File: src/rtl/boc_corr_accum_if.sv
// Sample/replica input bus and dump output bus of one correlator channel.
// master: replica generator / loop side; slave: the correlator itself.
interface boc_corr_accum_if #(
    parameter int SAMPLE_WIDTH = 4,
    parameter int ACC_WIDTH    = 24,
    parameter int CNT_WIDTH    = 16
) ();
    logic                           rx_en;
    logic                           rx_smp_valid;
    logic signed [SAMPLE_WIDTH-1:0] rx_smp_i;
    logic signed [SAMPLE_WIDTH-1:0] rx_smp_q;
    logic                           rx_loc_prn;
    logic                           rx_loc_boc;
    logic                           rx_prn_sop;
    logic                           rx_prn_eop;
    logic                           rx_dump_ready;
    logic                           tx_dump_valid;
    logic signed [ACC_WIDTH-1:0]    tx_corr_i;
    logic signed [ACC_WIDTH-1:0]    tx_corr_q;
    logic [CNT_WIDTH-1:0]           tx_smp_cnt;
    logic                           tx_overrun;
    logic                           tx_sync_err;

    modport master (
        output rx_en, rx_smp_valid, rx_smp_i, rx_smp_q, rx_loc_prn, rx_loc_boc,
               rx_prn_sop, rx_prn_eop, rx_dump_ready,
        input  tx_dump_valid, tx_corr_i, tx_corr_q, tx_smp_cnt, tx_overrun, tx_sync_err
    );

    modport slave (
        input  rx_en, rx_smp_valid, rx_smp_i, rx_smp_q, rx_loc_prn, rx_loc_boc,
               rx_prn_sop, rx_prn_eop, rx_dump_ready,
        output tx_dump_valid, tx_corr_i, tx_corr_q, tx_smp_cnt, tx_overrun, tx_sync_err
    );
endinterface

File: src/rtl/boc_corr_accum.sv
// Integrate-and-dump BOC/PRN correlator: one saturating I/Q correlation per code
// period (SOP..EOP), presented on a registered valid/ready dump port.
module boc_corr_accum #(
    parameter int SAMPLE_WIDTH = 4,
    parameter int ACC_WIDTH    = 24,
    parameter int CNT_WIDTH    = 16
) (
    input logic             rx_clk,
    input logic             rx_rst_n,
    boc_corr_accum_if.slave bus
);

    localparam logic [1:0] ST_IDLE     = 2'd0;
    localparam logic [1:0] ST_WAIT_SOP = 2'd1;
    localparam logic [1:0] ST_ACCUM    = 2'd2;

    localparam logic signed [ACC_WIDTH-1:0] ACC_MAX = {1'b0, {(ACC_WIDTH-1){1'b1}}};
    localparam logic signed [ACC_WIDTH-1:0] ACC_MIN = {1'b1, {(ACC_WIDTH-1){1'b0}}};
    localparam logic [CNT_WIDTH-1:0]        CNT_ONE = CNT_WIDTH'(1);

    logic [1:0]                  r_state;
    logic signed [ACC_WIDTH-1:0] r_acc_i;
    logic signed [ACC_WIDTH-1:0] r_acc_q;
    logic [CNT_WIDTH-1:0]        r_cnt;

    logic                        r_dump_valid;
    logic signed [ACC_WIDTH-1:0] r_corr_i;
    logic signed [ACC_WIDTH-1:0] r_corr_q;
    logic [CNT_WIDTH-1:0]        r_smp_cnt;
    logic                        r_overrun;
    logic                        r_sync_err;

    logic                        w_sign;
    logic                        w_smp_sop;
    logic signed [ACC_WIDTH-1:0] w_ext_i;
    logic signed [ACC_WIDTH-1:0] w_ext_q;
    logic signed [ACC_WIDTH-1:0] w_prod_i;
    logic signed [ACC_WIDTH-1:0] w_prod_q;
    logic signed [ACC_WIDTH-1:0] w_sum_i;
    logic signed [ACC_WIDTH-1:0] w_sum_q;
    logic [CNT_WIDTH-1:0]        w_cnt_inc;

    logic [1:0]                  w_state_d;
    logic signed [ACC_WIDTH-1:0] w_acc_i_d;
    logic signed [ACC_WIDTH-1:0] w_acc_q_d;
    logic [CNT_WIDTH-1:0]        w_cnt_d;
    logic                        w_dump;
    logic signed [ACC_WIDTH-1:0] w_dump_i;
    logic signed [ACC_WIDTH-1:0] w_dump_q;
    logic [CNT_WIDTH-1:0]        w_dump_cnt;
    logic                        w_sync_err;

    // Saturating add; one guard bit catches overflow in either direction.
    function automatic logic signed [ACC_WIDTH-1:0] sat_add(
        input logic signed [ACC_WIDTH-1:0] a,
        input logic signed [ACC_WIDTH-1:0] b
    );
        logic [ACC_WIDTH:0] s;
        s = {a[ACC_WIDTH-1], a} + {b[ACC_WIDTH-1], b};
        if (s[ACC_WIDTH] != s[ACC_WIDTH-1]) begin
            sat_add = s[ACC_WIDTH] ? ACC_MIN : ACC_MAX;
        end else begin
            sat_add = s[ACC_WIDTH-1:0];
        end
    endfunction

    // Sign-extend before negating so the most negative sample negates cleanly.
    assign w_sign    = bus.rx_loc_prn ^ bus.rx_loc_boc;
    assign w_smp_sop = bus.rx_smp_valid & bus.rx_prn_sop;
    assign w_ext_i   = {{(ACC_WIDTH-SAMPLE_WIDTH){bus.rx_smp_i[SAMPLE_WIDTH-1]}}, bus.rx_smp_i};
    assign w_ext_q   = {{(ACC_WIDTH-SAMPLE_WIDTH){bus.rx_smp_q[SAMPLE_WIDTH-1]}}, bus.rx_smp_q};
    assign w_prod_i  = w_sign ? -w_ext_i : w_ext_i;
    assign w_prod_q  = w_sign ? -w_ext_q : w_ext_q;
    assign w_sum_i   = sat_add(r_acc_i, w_prod_i);
    assign w_sum_q   = sat_add(r_acc_q, w_prod_q);
    assign w_cnt_inc = (&r_cnt) ? r_cnt : r_cnt + CNT_ONE;

    // Period state machine: decides accumulate / reload / dump for each sample.
    always_comb begin
        w_state_d  = r_state;
        w_acc_i_d  = r_acc_i;
        w_acc_q_d  = r_acc_q;
        w_cnt_d    = r_cnt;
        w_dump     = 1'b0;
        w_dump_i   = w_prod_i;
        w_dump_q   = w_prod_q;
        w_dump_cnt = CNT_ONE;
        w_sync_err = 1'b0;
        if (!bus.rx_en) begin
            // Disable wins over everything and throws away the partial period.
            w_state_d = ST_IDLE;
            w_acc_i_d = '0;
            w_acc_q_d = '0;
            w_cnt_d   = '0;
        end else begin
            case (r_state)
                ST_IDLE: begin
                    w_state_d = ST_WAIT_SOP;
                    w_acc_i_d = '0;
                    w_acc_q_d = '0;
                    w_cnt_d   = '0;
                end
                ST_WAIT_SOP: begin
                    // Accumulators are already zero whenever this state is entered.
                    if (w_smp_sop) begin
                        if (bus.rx_prn_eop) begin
                            w_dump = 1'b1;
                        end else begin
                            w_acc_i_d = w_prod_i;
                            w_acc_q_d = w_prod_q;
                            w_cnt_d   = CNT_ONE;
                            w_state_d = ST_ACCUM;
                        end
                    end
                end
                ST_ACCUM: begin
                    if (bus.rx_smp_valid) begin
                        if (bus.rx_prn_sop) begin
                            // Lost code sync: restart the period on this sample.
                            w_sync_err = 1'b1;
                            if (bus.rx_prn_eop) begin
                                w_dump    = 1'b1;
                                w_acc_i_d = '0;
                                w_acc_q_d = '0;
                                w_cnt_d   = '0;
                                w_state_d = ST_WAIT_SOP;
                            end else begin
                                w_acc_i_d = w_prod_i;
                                w_acc_q_d = w_prod_q;
                                w_cnt_d   = CNT_ONE;
                            end
                        end else if (bus.rx_prn_eop) begin
                            w_dump     = 1'b1;
                            w_dump_i   = w_sum_i;
                            w_dump_q   = w_sum_q;
                            w_dump_cnt = w_cnt_inc;
                            w_acc_i_d  = '0;
                            w_acc_q_d  = '0;
                            w_cnt_d    = '0;
                            w_state_d  = ST_WAIT_SOP;
                        end else begin
                            w_acc_i_d = w_sum_i;
                            w_acc_q_d = w_sum_q;
                            w_cnt_d   = w_cnt_inc;
                        end
                    end
                end
                default: begin
                    w_state_d = ST_IDLE;
                    w_acc_i_d = '0;
                    w_acc_q_d = '0;
                    w_cnt_d   = '0;
                end
            endcase
        end
    end

    // Period state and running accumulators.
    always_ff @(posedge rx_clk or negedge rx_rst_n) begin
        if (!rx_rst_n) begin
            r_state <= ST_IDLE;
            r_acc_i <= '0;
            r_acc_q <= '0;
            r_cnt   <= '0;
        end else begin
            r_state <= w_state_d;
            r_acc_i <= w_acc_i_d;
            r_acc_q <= w_acc_q_d;
            r_cnt   <= w_cnt_d;
        end
    end

    // Dump register with valid/ready hold, overrun and sync-error pulses.
    always_ff @(posedge rx_clk or negedge rx_rst_n) begin
        if (!rx_rst_n) begin
            r_dump_valid <= 1'b0;
            r_corr_i     <= '0;
            r_corr_q     <= '0;
            r_smp_cnt    <= '0;
            r_overrun    <= 1'b0;
            r_sync_err   <= 1'b0;
        end else begin
            r_sync_err <= w_sync_err;
            if (w_dump) begin
                r_corr_i     <= w_dump_i;
                r_corr_q     <= w_dump_q;
                r_smp_cnt    <= w_dump_cnt;
                r_dump_valid <= 1'b1;
                // Only an unconsumed result counts as overwritten.
                r_overrun    <= r_dump_valid & ~bus.rx_dump_ready;
            end else begin
                r_overrun <= 1'b0;
                if (r_dump_valid && bus.rx_dump_ready) begin
                    r_dump_valid <= 1'b0;
                end
            end
        end
    end

    assign bus.tx_dump_valid = r_dump_valid;
    assign bus.tx_corr_i     = r_corr_i;
    assign bus.tx_corr_q     = r_corr_q;
    assign bus.tx_smp_cnt    = r_smp_cnt;
    assign bus.tx_overrun    = r_overrun;
    assign bus.tx_sync_err   = r_sync_err;

endmodule
File: src/flat_wrapper.sv
// flat-port wrapper written by rule: the top's interface ports become plain ports
module boc_corr_accum_flat 
#(
    parameter int SAMPLE_WIDTH = 4,
    parameter int ACC_WIDTH    = 24,
    parameter int CNT_WIDTH    = 16
)
  (rx_clk, rx_rst_n, bus_rx_en, bus_rx_smp_valid, bus_rx_smp_i, bus_rx_smp_q, bus_rx_loc_prn, bus_rx_loc_boc, bus_rx_prn_sop, bus_rx_prn_eop, bus_rx_dump_ready, bus_tx_dump_valid, bus_tx_corr_i, bus_tx_corr_q, bus_tx_smp_cnt, bus_tx_overrun, bus_tx_sync_err);
  boc_corr_accum_if #(.SAMPLE_WIDTH(SAMPLE_WIDTH), .ACC_WIDTH(ACC_WIDTH), .CNT_WIDTH(CNT_WIDTH)) bus_i ();
  input logic rx_clk;
  input logic rx_rst_n;
  input wire logic [$bits(bus_i.rx_en)-1:0] bus_rx_en;
  input wire logic [$bits(bus_i.rx_smp_valid)-1:0] bus_rx_smp_valid;
  input wire logic [$bits(bus_i.rx_smp_i)-1:0] bus_rx_smp_i;
  input wire logic [$bits(bus_i.rx_smp_q)-1:0] bus_rx_smp_q;
  input wire logic [$bits(bus_i.rx_loc_prn)-1:0] bus_rx_loc_prn;
  input wire logic [$bits(bus_i.rx_loc_boc)-1:0] bus_rx_loc_boc;
  input wire logic [$bits(bus_i.rx_prn_sop)-1:0] bus_rx_prn_sop;
  input wire logic [$bits(bus_i.rx_prn_eop)-1:0] bus_rx_prn_eop;
  input wire logic [$bits(bus_i.rx_dump_ready)-1:0] bus_rx_dump_ready;
  output wire logic [$bits(bus_i.tx_dump_valid)-1:0] bus_tx_dump_valid;
  output wire logic [$bits(bus_i.tx_corr_i)-1:0] bus_tx_corr_i;
  output wire logic [$bits(bus_i.tx_corr_q)-1:0] bus_tx_corr_q;
  output wire logic [$bits(bus_i.tx_smp_cnt)-1:0] bus_tx_smp_cnt;
  output wire logic [$bits(bus_i.tx_overrun)-1:0] bus_tx_overrun;
  output wire logic [$bits(bus_i.tx_sync_err)-1:0] bus_tx_sync_err;
  assign bus_i.rx_en = bus_rx_en;
  assign bus_i.rx_smp_valid = bus_rx_smp_valid;
  assign bus_i.rx_smp_i = bus_rx_smp_i;
  assign bus_i.rx_smp_q = bus_rx_smp_q;
  assign bus_i.rx_loc_prn = bus_rx_loc_prn;
  assign bus_i.rx_loc_boc = bus_rx_loc_boc;
  assign bus_i.rx_prn_sop = bus_rx_prn_sop;
  assign bus_i.rx_prn_eop = bus_rx_prn_eop;
  assign bus_i.rx_dump_ready = bus_rx_dump_ready;
  assign bus_tx_dump_valid = bus_i.tx_dump_valid;
  assign bus_tx_corr_i = bus_i.tx_corr_i;
  assign bus_tx_corr_q = bus_i.tx_corr_q;
  assign bus_tx_smp_cnt = bus_i.tx_smp_cnt;
  assign bus_tx_overrun = bus_i.tx_overrun;
  assign bus_tx_sync_err = bus_i.tx_sync_err;
  boc_corr_accum #(.SAMPLE_WIDTH(SAMPLE_WIDTH), .ACC_WIDTH(ACC_WIDTH), .CNT_WIDTH(CNT_WIDTH)) u_core (.rx_clk(rx_clk), .rx_rst_n(rx_rst_n), .bus(bus_i));
endmodule
File: config.mk
export PLATFORM = ihp-sg13g2
export DESIGN_NAME = boc_corr_accum_flat
export DESIGN_NICKNAME = d
export VERILOG_FILES = /design/src/rtl/boc_corr_accum_if.sv /design/src/rtl/boc_corr_accum.sv /design/src/flat_wrapper.sv
export SDC_FILE = /design/constraint.sdc
export NUM_CORES = 1
export LEC_CHECK = 0
export BUFFER_PORTS_ARGS = -buffer_cell sg13g2_buf_4
export CAP_MARGIN = 10
export CORE_MARGIN = 20
export CORE_UTILIZATION = 65
export DETAILED_ROUTE_END_ITERATION = 10
export PLACE_DENSITY = 0.88
export SLEW_MARGIN = 20
export SYNTH_ARGS = -nofsm -noshare
export SYNTH_HDL_FRONTEND = slang
export SYNTH_SLANG_ARGS = --single-unit
File: constraint.sdc
create_clock -name rx_clk -period 4.37 [get_ports rx_clk]
set_clock_uncertainty 0.1 [all_clocks]
set_input_delay 0.2185 -clock rx_clk [delete_from_list [all_inputs] [get_ports rx_clk]]
set_output_delay 0.2185 -clock rx_clk [all_outputs]
set_load 0.02 [all_outputs]
# Yosys cells after proc, flatten, opt, wreduce, memory -nomap -nowiden
# Index checks and enable logic that the tools add are counted.
[totals]
output_inout_bits = 67
ff_bits = 133
[op_classes]
mux = 64
eq_ne = 8
addsub = 5
n_bitwise = 4
reduce_logical = 6
[op_table]
columns = ["cell", "count"]
rows = [
  ["24-bit two-way mux", 30],
  ["16-bit two-way mux", 12],
  ["24-bit case mux with 2 select lines", 2],
  ["24-bit by 24-bit adder with 25-bit output", 2],
  ["4-bit negation with 24-bit output", 2],
  ["16-bit case mux with 2 select lines", 1],
  ["16-bit by 1-bit adder with 16-bit output, second input constant", 1],
  ["16-bit AND reduction", 1],
  ["1-bit two-way mux", 12],
  ["2-bit two-way mux", 5],
  ["3-bit inequality test, second input constant", 3],
  ["2-bit case mux with 3 select lines", 1],
  ["4-bit AND reduction", 1],
  ["3-bit by 2-bit inequality test with 1-bit output, second input constant", 1],
  ["3-bit AND reduction", 1],
  ["1-bit bitwise AND", 2],
  ["2-bit by 1-bit == test with 1-bit output, second input constant", 1],
  ["2-bit == test, second input constant", 1],
  ["2-bit logical NOT", 1],
  ["1-bit inequality test", 2],
  ["1-bit case mux with 2 select lines", 1],
  ["2-bit nonzero test", 1],
  ["1-bit logical AND", 1],
  ["1-bit inverter", 1],
  ["1-bit bitwise XOR", 1],
]

# Longest topological paths before layout
# Gate-level depths: netlist of run 1.
[logic_depth]
word_depth = 10
ltp_mapped = 17

# Worst setup path before layout of run 1
# No wires, ideal clock.
[synth_timing]
kind = "flip-flop to flip-flop"
startpoint = "register u_core.r_cnt[0]"
endpoint = "register u_core.r_cnt[11]"
setup_slack_ps = 2264
t_required_ps = 4146
arrival_time_ps = 1882
stages_incl_launch_ff = 17
cell_sequence = "dfrbpq_1 > buf_4 > and4_1 > buf_2 > and3_1 > buf_1 > and4_1 > buf_2 > and3_1 > buf_2 > and4_1 > buf_4 > nand3_1 > buf_4 > buf_4 > a21o_1 > a21oi_1"
[synth_via]
elab_chain_cells = 7
elab_cells_between_ends = 8
cone_classes = "add/sub: 1; mux: 6; reduce/logical: 1"
[synth_lines]
columns = ["item", "line_no", "rtl"]
rows = [
  ["start: declaration", "boc_corr_accum.sv:24", "logic [CNT_WIDTH-1:0] r_cnt;"],
  ["start signal: assignment", "boc_corr_accum.sv:169", "r_cnt <= w_cnt_d;"],
  ["16-bit by 1-bit adder with 16-bit output or 16-bit AND reduction (tied branches)", "boc_corr_accum.sv:76", "assign w_cnt_inc = (&r_cnt) ? r_cnt : r_cnt + CNT_ONE;"],
  ["16-bit two-way mux *", "boc_corr_accum.sv:76", ""],
  ["16-bit two-way mux *", "boc_corr_accum.sv:132", "end else if (bus.rx_prn_eop) begin"],
  ["16-bit two-way mux *", "boc_corr_accum.sv:118", "if (bus.rx_prn_sop) begin"],
  ["16-bit two-way mux *", "boc_corr_accum.sv:117", "if (bus.rx_smp_valid) begin"],
  ["16-bit case mux with 2 select lines *", "boc_corr_accum.sv:96", "case (r_state)"],
  ["16-bit two-way mux *", "boc_corr_accum.sv:89", "if (!bus.rx_en) begin"],
]
# Mark *: on every way between the ends. The rest lies on a longest branch, timed or not. The select of a mux whose other input is x is not followed.
# A chain may end at the register's enable or synchronous reset.

# Worst setup path in the final report of run 1
[layout_timing]
startpoint = "register u_core.r_acc_i[1]"
endpoint = "register u_core.r_corr_i[10] (netlist: u_core.bus.tx_corr_i[10])"
[layout_via]
elab_chain_cells = 8
elab_cells_between_ends = 9
cone_classes = "add/sub: 1; eq/ne: 1; mux: 7"
[layout_lines]
columns = ["item", "line_no", "rtl"]
rows = [
  ["start: declaration", "boc_corr_accum.sv:22", "logic signed [ACC_WIDTH-1:0] r_acc_i;"],
  ["start signal: assignment", "boc_corr_accum.sv:167", "r_acc_i <= w_acc_i_d;"],
  ["24-bit by 24-bit adder with 25-bit output *", "boc_corr_accum.sv:59", "s = {a[ACC_WIDTH-1], a} + {b[ACC_WIDTH-1], b};"],
  ["24-bit two-way mux or 1-bit inequality test (tied branches)", "boc_corr_accum.sv:61, boc_corr_accum.sv:60", ""],
  ["24-bit two-way mux *", "boc_corr_accum.sv:60", "if (s[ACC_WIDTH] != s[ACC_WIDTH-1]) begin"],
  ["24-bit two-way mux *", "boc_corr_accum.sv:132", ""],
  ["24-bit two-way mux *", "boc_corr_accum.sv:118", ""],
  ["24-bit two-way mux *", "boc_corr_accum.sv:117", ""],
  ["24-bit two-way mux *", "boc_corr_accum.sv:96", ""],
  ["24-bit two-way mux *", "boc_corr_accum.sv:89", ""],
  ["end signal: assignment", "boc_corr_accum.sv:185", "r_corr_i <= w_dump_i;"],
  ["end: declaration", "boc_corr_accum.sv:27", "logic signed [ACC_WIDTH-1:0] r_corr_i;"],
]
# Mark *: on every way between the ends. The rest lies on a longest branch, timed or not.

==> results of run 1 <==
## sequential cells by signal, summed over array words and instances (netlist names)
register and cells:
u_core.bus.tx_sync_err 1, u_core.r_acc_q 24, u_core.bus.tx_overrun 1, u_core.bus.tx_smp_cnt 16
u_core.r_acc_i 24, u_core.bus.tx_corr_i 24, u_core.r_state 2, u_core.bus.tx_corr_q 24
u_core.bus.tx_dump_valid 1, u_core.r_cnt 16
## cells by family (layout without fill, tap and decap cells)
logic type / Yosys count / after routing / share of synthesized area
flip-flops: 133 / 133 / 0.403
multiplexers: 6 / 6 / 0.00674
AND/OR/NAND/NOR: 405 / 405 / 0.234
XOR/XNOR: 62 / 62 / 0.0557
AO/OA/AOI/OAI: 346 / 346 / 0.215
buffers and inverters: 181 / 291 / 0.0853
## how the worst max path moves through the flow
stage                                     to  slack [ps]  depth (start not counted)
finish              u_core.bus.tx_corr_i[10]        1520                         12
CTS                 u_core.bus.tx_corr_i[10]        1570                         12
global route        u_core.bus.tx_corr_i[10]        1270                         12
floorplan                   u_core.r_cnt[11]        2260                         16
global placement     u_core.bus.tx_corr_i[7]        1500                         12
detailed placement   u_core.bus.tx_corr_q[8]        1360                         15
## report_power, final
part | internal (mW) | switching (mW) | total, mW
Sequential | 1.86 | 0.0906 | 1.95
Clock | 1.09 | 0.450 | 1.54
Combinational | 0.319 | 0.446 | 0.765
## routing by layer
layer	GRT usage	vias up	routed length, um
Metal5	0	-	112
Metal4	0.00250	15	2500
Metal3	0.188	491	15500
Metal2	0.308	4097	17500
Metal1	-	4302	-
## cell type report
type / count / area (um^2) / share of cell area
clock buffers: 49 / 1500 / 0.0808
multi-input cells: 819 / 8260 / 0.444
clock inverters: 5 / 27.2 / 0.00146
inverters: 48 / 261 / 0.0140
repair buffers: 189 / 2040 / 0.109
flip-flops and latches: 133 / 6520 / 0.350
## through the flow
stage          instances   util
2_1_floorplan       1133      -
3_3_place_gp        1182  0.713
3_5_place_dp        1182  0.713
4_1_cts             1243  0.782
5_1_grt             1243  0.782
6_report            1243  0.782
## layout by cell type, fill, tap and decap left out, drive strengths merged, types with 51 or more instances in the layout
master,instances
a21oi,132
a22oi,51
and2,51
buf,231
dfrbpq,133
inv,53
nand2,92
nand3,59
nor2,54
o21ai,109
## critical path, stage by stage, from the launching register on
cell	delay (ps)
dfrbpq_1	210
buf_1	170
nor2b_1	130
or4_1	100
nand3_1	180
o21ai_1	300
nand3_1	350
buf_1	220
a221oi_1	330
a21o_1	270
buf_1	200
a21oi_1	70
o21ai_1	60
==> impl_metrics.env, run 1 <==
export IMPL_insertedDiodeCount=0
export IMPL_synth_common_cells="dfrbpq_1 (133), a21oi_1 (129), o21ai_1 (109)"
export IMPL_place_area_mm2=0.0170
export IMPL_synth_top_area_cell="dfrbpq_1"
export IMPL_start_kind="flop"
export IMPL_violations="max-fanout violations"
export IMPL_fin_nets=1257
export IMPL_syn_inst=1133
export IMPL_clk_path_buf_depth=3
export IMPL_grtUsageTotal=0.121
export IMPL_fanout_violations=1
export IMPL_pre_cts_slack_ps=1360
export IMPL_hp_start="bus_rx_smp_q[0]"
export IMPL_start_util=0.679
export IMPL_reg2reg_slack_ps=1520
export IMPL_cts_resized=0
export IMPL_clk_latency_ps=370
export IMPL_rows=40
export IMPL_crit_type="reg2reg"
export IMPL_r2r_end="u_core.bus.tx_corr_i[10]"
export IMPL_cts_setup_buffers=0
export IMPL_ys_seq_elements=133
export IMPL_synth_cell_type_count=33
export IMPL_holdPathStages=5
export IMPL_final_period_utilization=0.652
export IMPL_nWellTaps=0
export IMPL_min_path_type="in2reg"
export IMPL_syn_avg_cell_area_um2=14.3
export IMPL_fp_dieW_um=198
export IMPL_core_mm2=0.0238
export IMPL_synth_seq_area_share=0.403
export IMPL_numCtsBuffers=49
export IMPL_power_density_mw_per_mm2=229
export IMPL_cts_hold_buf=7
export IMPL_relSlewSlack=0.756
export IMPL_dieArea_mm2=0.0391
export IMPL_end_kind="flop"
export IMPL_setup_slack_ps=1520
export IMPL_drc_errors=0
export IMPL_finalHoldViolCount=0
export IMPL_worst_slew_pin_slew_ps=611
export IMPL_grt_overflow=0
export IMPL_grt_start_max_net_pins=17
export IMPL_vias_per_cell=7.16
export IMPL_fin_area_mm2=0.0186
export IMPL_cp_required_ps=4490
export IMPL_fill_cells=975
export IMPL_rsz0062_at_grt="no"
export IMPL_p_total_mw=4.25
export IMPL_critPathLaunch="u_core.r_acc_i[1]"
export IMPL_path_max_fanout=8
export IMPL_outcome="finished, violations left"
export IMPL_wl_per_cell_um=28.7
export IMPL_drt_initial_drc_count=755
export IMPL_final_setup_tns_ps=0
export IMPL_setup_viol=0
export IMPL_hold_end="u_core.bus.tx_corr_q[0]"
export IMPL_yosys_top_cells_area="dfrbpq_1 (40%), a21oi_1 (7.2%), o21ai_1 (6.1%)"
export IMPL_synth_most_common_cell="dfrbpq_1"
export IMPL_reg2reg_depth=12
export IMPL_first_pass_iters=6
export IMPL_syn_nets=1150
export IMPL_synth_area_mm2=0.0162
export IMPL_fmax_mhz=351
export IMPL_synth_top_area_share=0.403
export IMPL_drive_gt1_frac=0.111
export IMPL_ios=84
export IMPL_holdWs_ps=48.0
export IMPL_synthToLayoutAreaGrowth_pct=15.2
export IMPL_port_buffer_count=83
export IMPL_die_y_um=198
export IMPL_ys_warn_count=1
export IMPL_clk_pin_slew_ps=30
export IMPL_post_dp_hpwl_um=26500
export IMPL_routed_wl_um=35600
export IMPL_reg2reg_from="u_core.r_acc_i[1]"
export IMPL_maxCapViolCount=0
export IMPL_cts_tree="done"
export IMPL_clock_sinks=133
export IMPL_antenna_found_initial=0
export IMPL_vdd_drop_max_uv=8840
export IMPL_vias=8905
export IMPL_htree_levels=5
export IMPL_antenna_left=0
export IMPL_power_leakage_nw=466
export IMPL_gp_congestion=0.526
export IMPL_first_global_vias=8561
export IMPL_cts_root_buf="buf_8"
export IMPL_grt_pass1_wl_um=56500
export IMPL_min_period_ps=2850
export IMPL_ys_flop_type="dfrbpq_1"
export IMPL_drv_slew=0
export IMPL_worstPathArrival_ps=2970
Note: power is estimated with default switching activity, not from simulation.
==> run 2, diff against run 1 <==
--- a/config.mk
+++ b/config.mk
@@ -8,9 +8,9 @@
 export BUFFER_PORTS_ARGS = -buffer_cell sg13g2_buf_4
 export CAP_MARGIN = 10
 export CORE_MARGIN = 20
-export CORE_UTILIZATION = 65
+export CORE_UTILIZATION = 61
 export DETAILED_ROUTE_END_ITERATION = 10
-export PLACE_DENSITY = 0.88
+export PLACE_DENSITY = 0.83
 export SLEW_MARGIN = 20
 export SYNTH_ARGS = -nofsm -noshare
 export SYNTH_HDL_FRONTEND = slang
==> constraint.sdc (replaced) <==
create_clock -name rx_clk -period 2.9 [get_ports rx_clk]
set_clock_uncertainty 0.1 [all_clocks]
set_input_delay 0.145 -clock rx_clk [delete_from_list [all_inputs] [get_ports rx_clk]]
set_output_delay 0.145 -clock rx_clk [all_outputs]
set_load 0.02 [all_outputs]
==> run 2 against run 1 <==
- the run still ends with max-fanout violations unresolved
- sequential cell count is the same
- worst hold slack better by 28 ps
- critical path type unchanged
- via count grew 2.2%
- first-iteration DRC count up 13%
- setup slack got worse by 1100 ps
- clock power grew 51%
==> impl_metrics.env, run 2 (same netlist as run 1, synthesis figures left out) <==
export IMPL_rows=42
export IMPL_final_common_cell="dfrbpq_1"
export IMPL_antenna_found_initial=0
export IMPL_core_mm2=0.0258
export IMPL_first_pass_iters=5
export IMPL_layoutNonFillerInstCount=1253
export IMPL_clk_latency_ps=370
export IMPL_finalHoldViolCount=0
export IMPL_cts_root_buf="buf_8"
export IMPL_setup_viol=0
export IMPL_grtUsageTotal=0.116
export IMPL_cts_tree="done"
export IMPL_final_setup_tns_ps=0
export IMPL_antenna_left=0
export IMPL_grtUsagemetal2=0.298
export IMPL_worstPathArrival_ps=2640
export IMPL_drt_initial_drc_count=853
export IMPL_htree_levels=5
export IMPL_drc_errors=0
export IMPL_post_dp_hpwl_um=27300
export IMPL_dpl_cell_count=1188
export IMPL_nWellTaps=0
export IMPL_fill_cells=1177
export IMPL_ios=84
export IMPL_cp_required_ps=3030
export IMPL_numCtsBuffers=49
export IMPL_path_max_fanout=8
export IMPL_die_y_um=203
export IMPL_start_util=0.627
export IMPL_grt_overflow=0
export IMPL_reg2reg_slack_ps=390
export IMPL_final_period_utilization=0.865
export IMPL_insertedDiodeCount=0
export IMPL_crit_family="compound AO/OA/AOI/OAI gates"
export IMPL_grt_busiest_layer="Metal2"
export IMPL_start_kind="flop"
export IMPL_port_buffer_count=83
export IMPL_synthToLayoutAreaGrowth_pct=15.9
export IMPL_vias=9098
export IMPL_crit_type="reg2reg"
export IMPL_critical_path_buf_inv_count=2
export IMPL_grt_pass1_wl_um=57100
export IMPL_fin_area_mm2=0.0187
export IMPL_end_kind="flop"
export IMPL_vdd_drop_max_uv=3340
export IMPL_vias_per_cell=7.26
export IMPL_setup_slack_ps=393
export IMPL_pre_cts_slack_ps=248
export IMPL_min_path_type="in2reg"
export IMPL_power_density_mw_per_mm2=343
export IMPL_grt_use_metal3=0.174
export IMPL_place_area_mm2=0.0170
export IMPL_fanout_violations=1
export IMPL_rsz0062_at_grt="no"
export IMPL_drv_slew=0
export IMPL_first_global_vias=8574
export IMPL_grt_start_max_net_pins=17
export IMPL_gp_congestion=0.568
export IMPL_violations="max-fanout violations"
export IMPL_grt_util_metal4=0.00460
export IMPL_fmax_mhz=399
export IMPL_clk_path_buf_depth=3
export IMPL_outcome="finished, violations left"
export IMPL_fin_nets=1267
export IMPL_relSlewSlack=0.811
export IMPL_crit_chain="buf_1 > and2_1 > or4_1 > nand3_1 > o21ai_1 > nand3_1 > a221oi_1 > a21o_1 > buf_1 > a21oi_1 > o21ai_1"
export IMPL_power_leakage_nw=574
export IMPL_clock_sinks=133
export IMPL_max_stage_delay_ps=320
export IMPL_final_cell_mix="dfrbpq_1 (133), a21oi_1 (129), o21ai_1 (109), buf_1 (102), nand2_1 (92)"
export IMPL_fp_dieW_um=203
export IMPL_clk_pin_slew_ps=30
export IMPL_min_period_ps=2510
export IMPL_dieArea_mm2=0.0411
export IMPL_wl_per_cell_um=28.9
export IMPL_slowest_stage="o21ai_1"
export IMPL_worst_slew_pin_slew_ps=475
export IMPL_holdWs_ps=76.3
export IMPL_maxCapViolCount=0
export IMPL_drive_gt1_frac=0.113
export IMPL_routed_wl_um=36300
[run 2: cell types whose count changed in the layout (fill, tap and decap cells not counted)]
cell,previous run,this run
buf_1,99,102
buf_2,0,3
dlygate4sd3_1,7,11
[run 2: routing by layer]
metal	up-vias	part of all wire	routed length, um
Metal3	518	0.42	15400
Metal1	4322	-	-
Metal2	4239	0.50	18000
Metal5	-	0.0038	136
Metal4	19	0.077	2790
[run 2: final cells by class]
| class | instances | area, um^2 | share of cell area |
|---|---|---|---|
| Multi-Input combinational cell | 819 | 8260 | 0.441 |
| Inverter | 48 | 261 | 0.0140 |
| Clock buffer | 49 | 1500 | 0.0803 |
| Clock inverter | 5 | 27.2 | 0.00145 |
| Sequential cell | 133 | 6520 | 0.348 |
| Timing Repair Buffer | 199 | 2150 | 0.115 |
[run 2: metrics by stage]
stage	power, mW	util
floorplan	3.65	-
finish	6.43	0.727
global route	6.63	0.727
detailed placement	4.09	0.660
global placement	4.07	0.660
CTS	6.42	0.727
[run 2: repair_timing]
action	4_1_cts	5_1_grt
hold buffers	11	0
setup buffers	0	0
setup endpoints to repair	0	0
gates resized for setup	0	0
hold endpoints to repair	7	0
[run 2: final timing paths]
check,start,cells past startpoint,endpoint
max,u_core.r_acc_i[1],11,u_core.bus.tx_corr_i[14]
min,bus_rx_prn_eop,4,u_core.r_cnt[0]
min reg2reg,u_core.bus.tx_smp_cnt[15],2,u_core.bus.tx_smp_cnt[15]
max in group asynchronous,rx_rst_n,5,u_core.r_acc_q[16]
max reg2reg,u_core.r_acc_i[1],11,u_core.bus.tx_corr_i[14]
min in group asynchronous,rx_rst_n,3,u_core.bus.tx_corr_i[22]
[run 2: worst reg2reg max path: stages (launching register included)]
cell	delay, ps
dfrbpq_1	200
buf_1	170
and2_1	140
or4_1	80
nand3_1	170
o21ai_1	320
nand3_1	240
a221oi_1	290
a21o_1	310
buf_1	220
a21oi_1	70
o21ai_1	50
[run 2: power by group]
group / internal (mW) / switching (mW)
Clock: 1.64 / 0.685
Combinational: 0.485 / 0.674
Sequential: 2.81 / 0.141
Total: 4.93 / 1.50
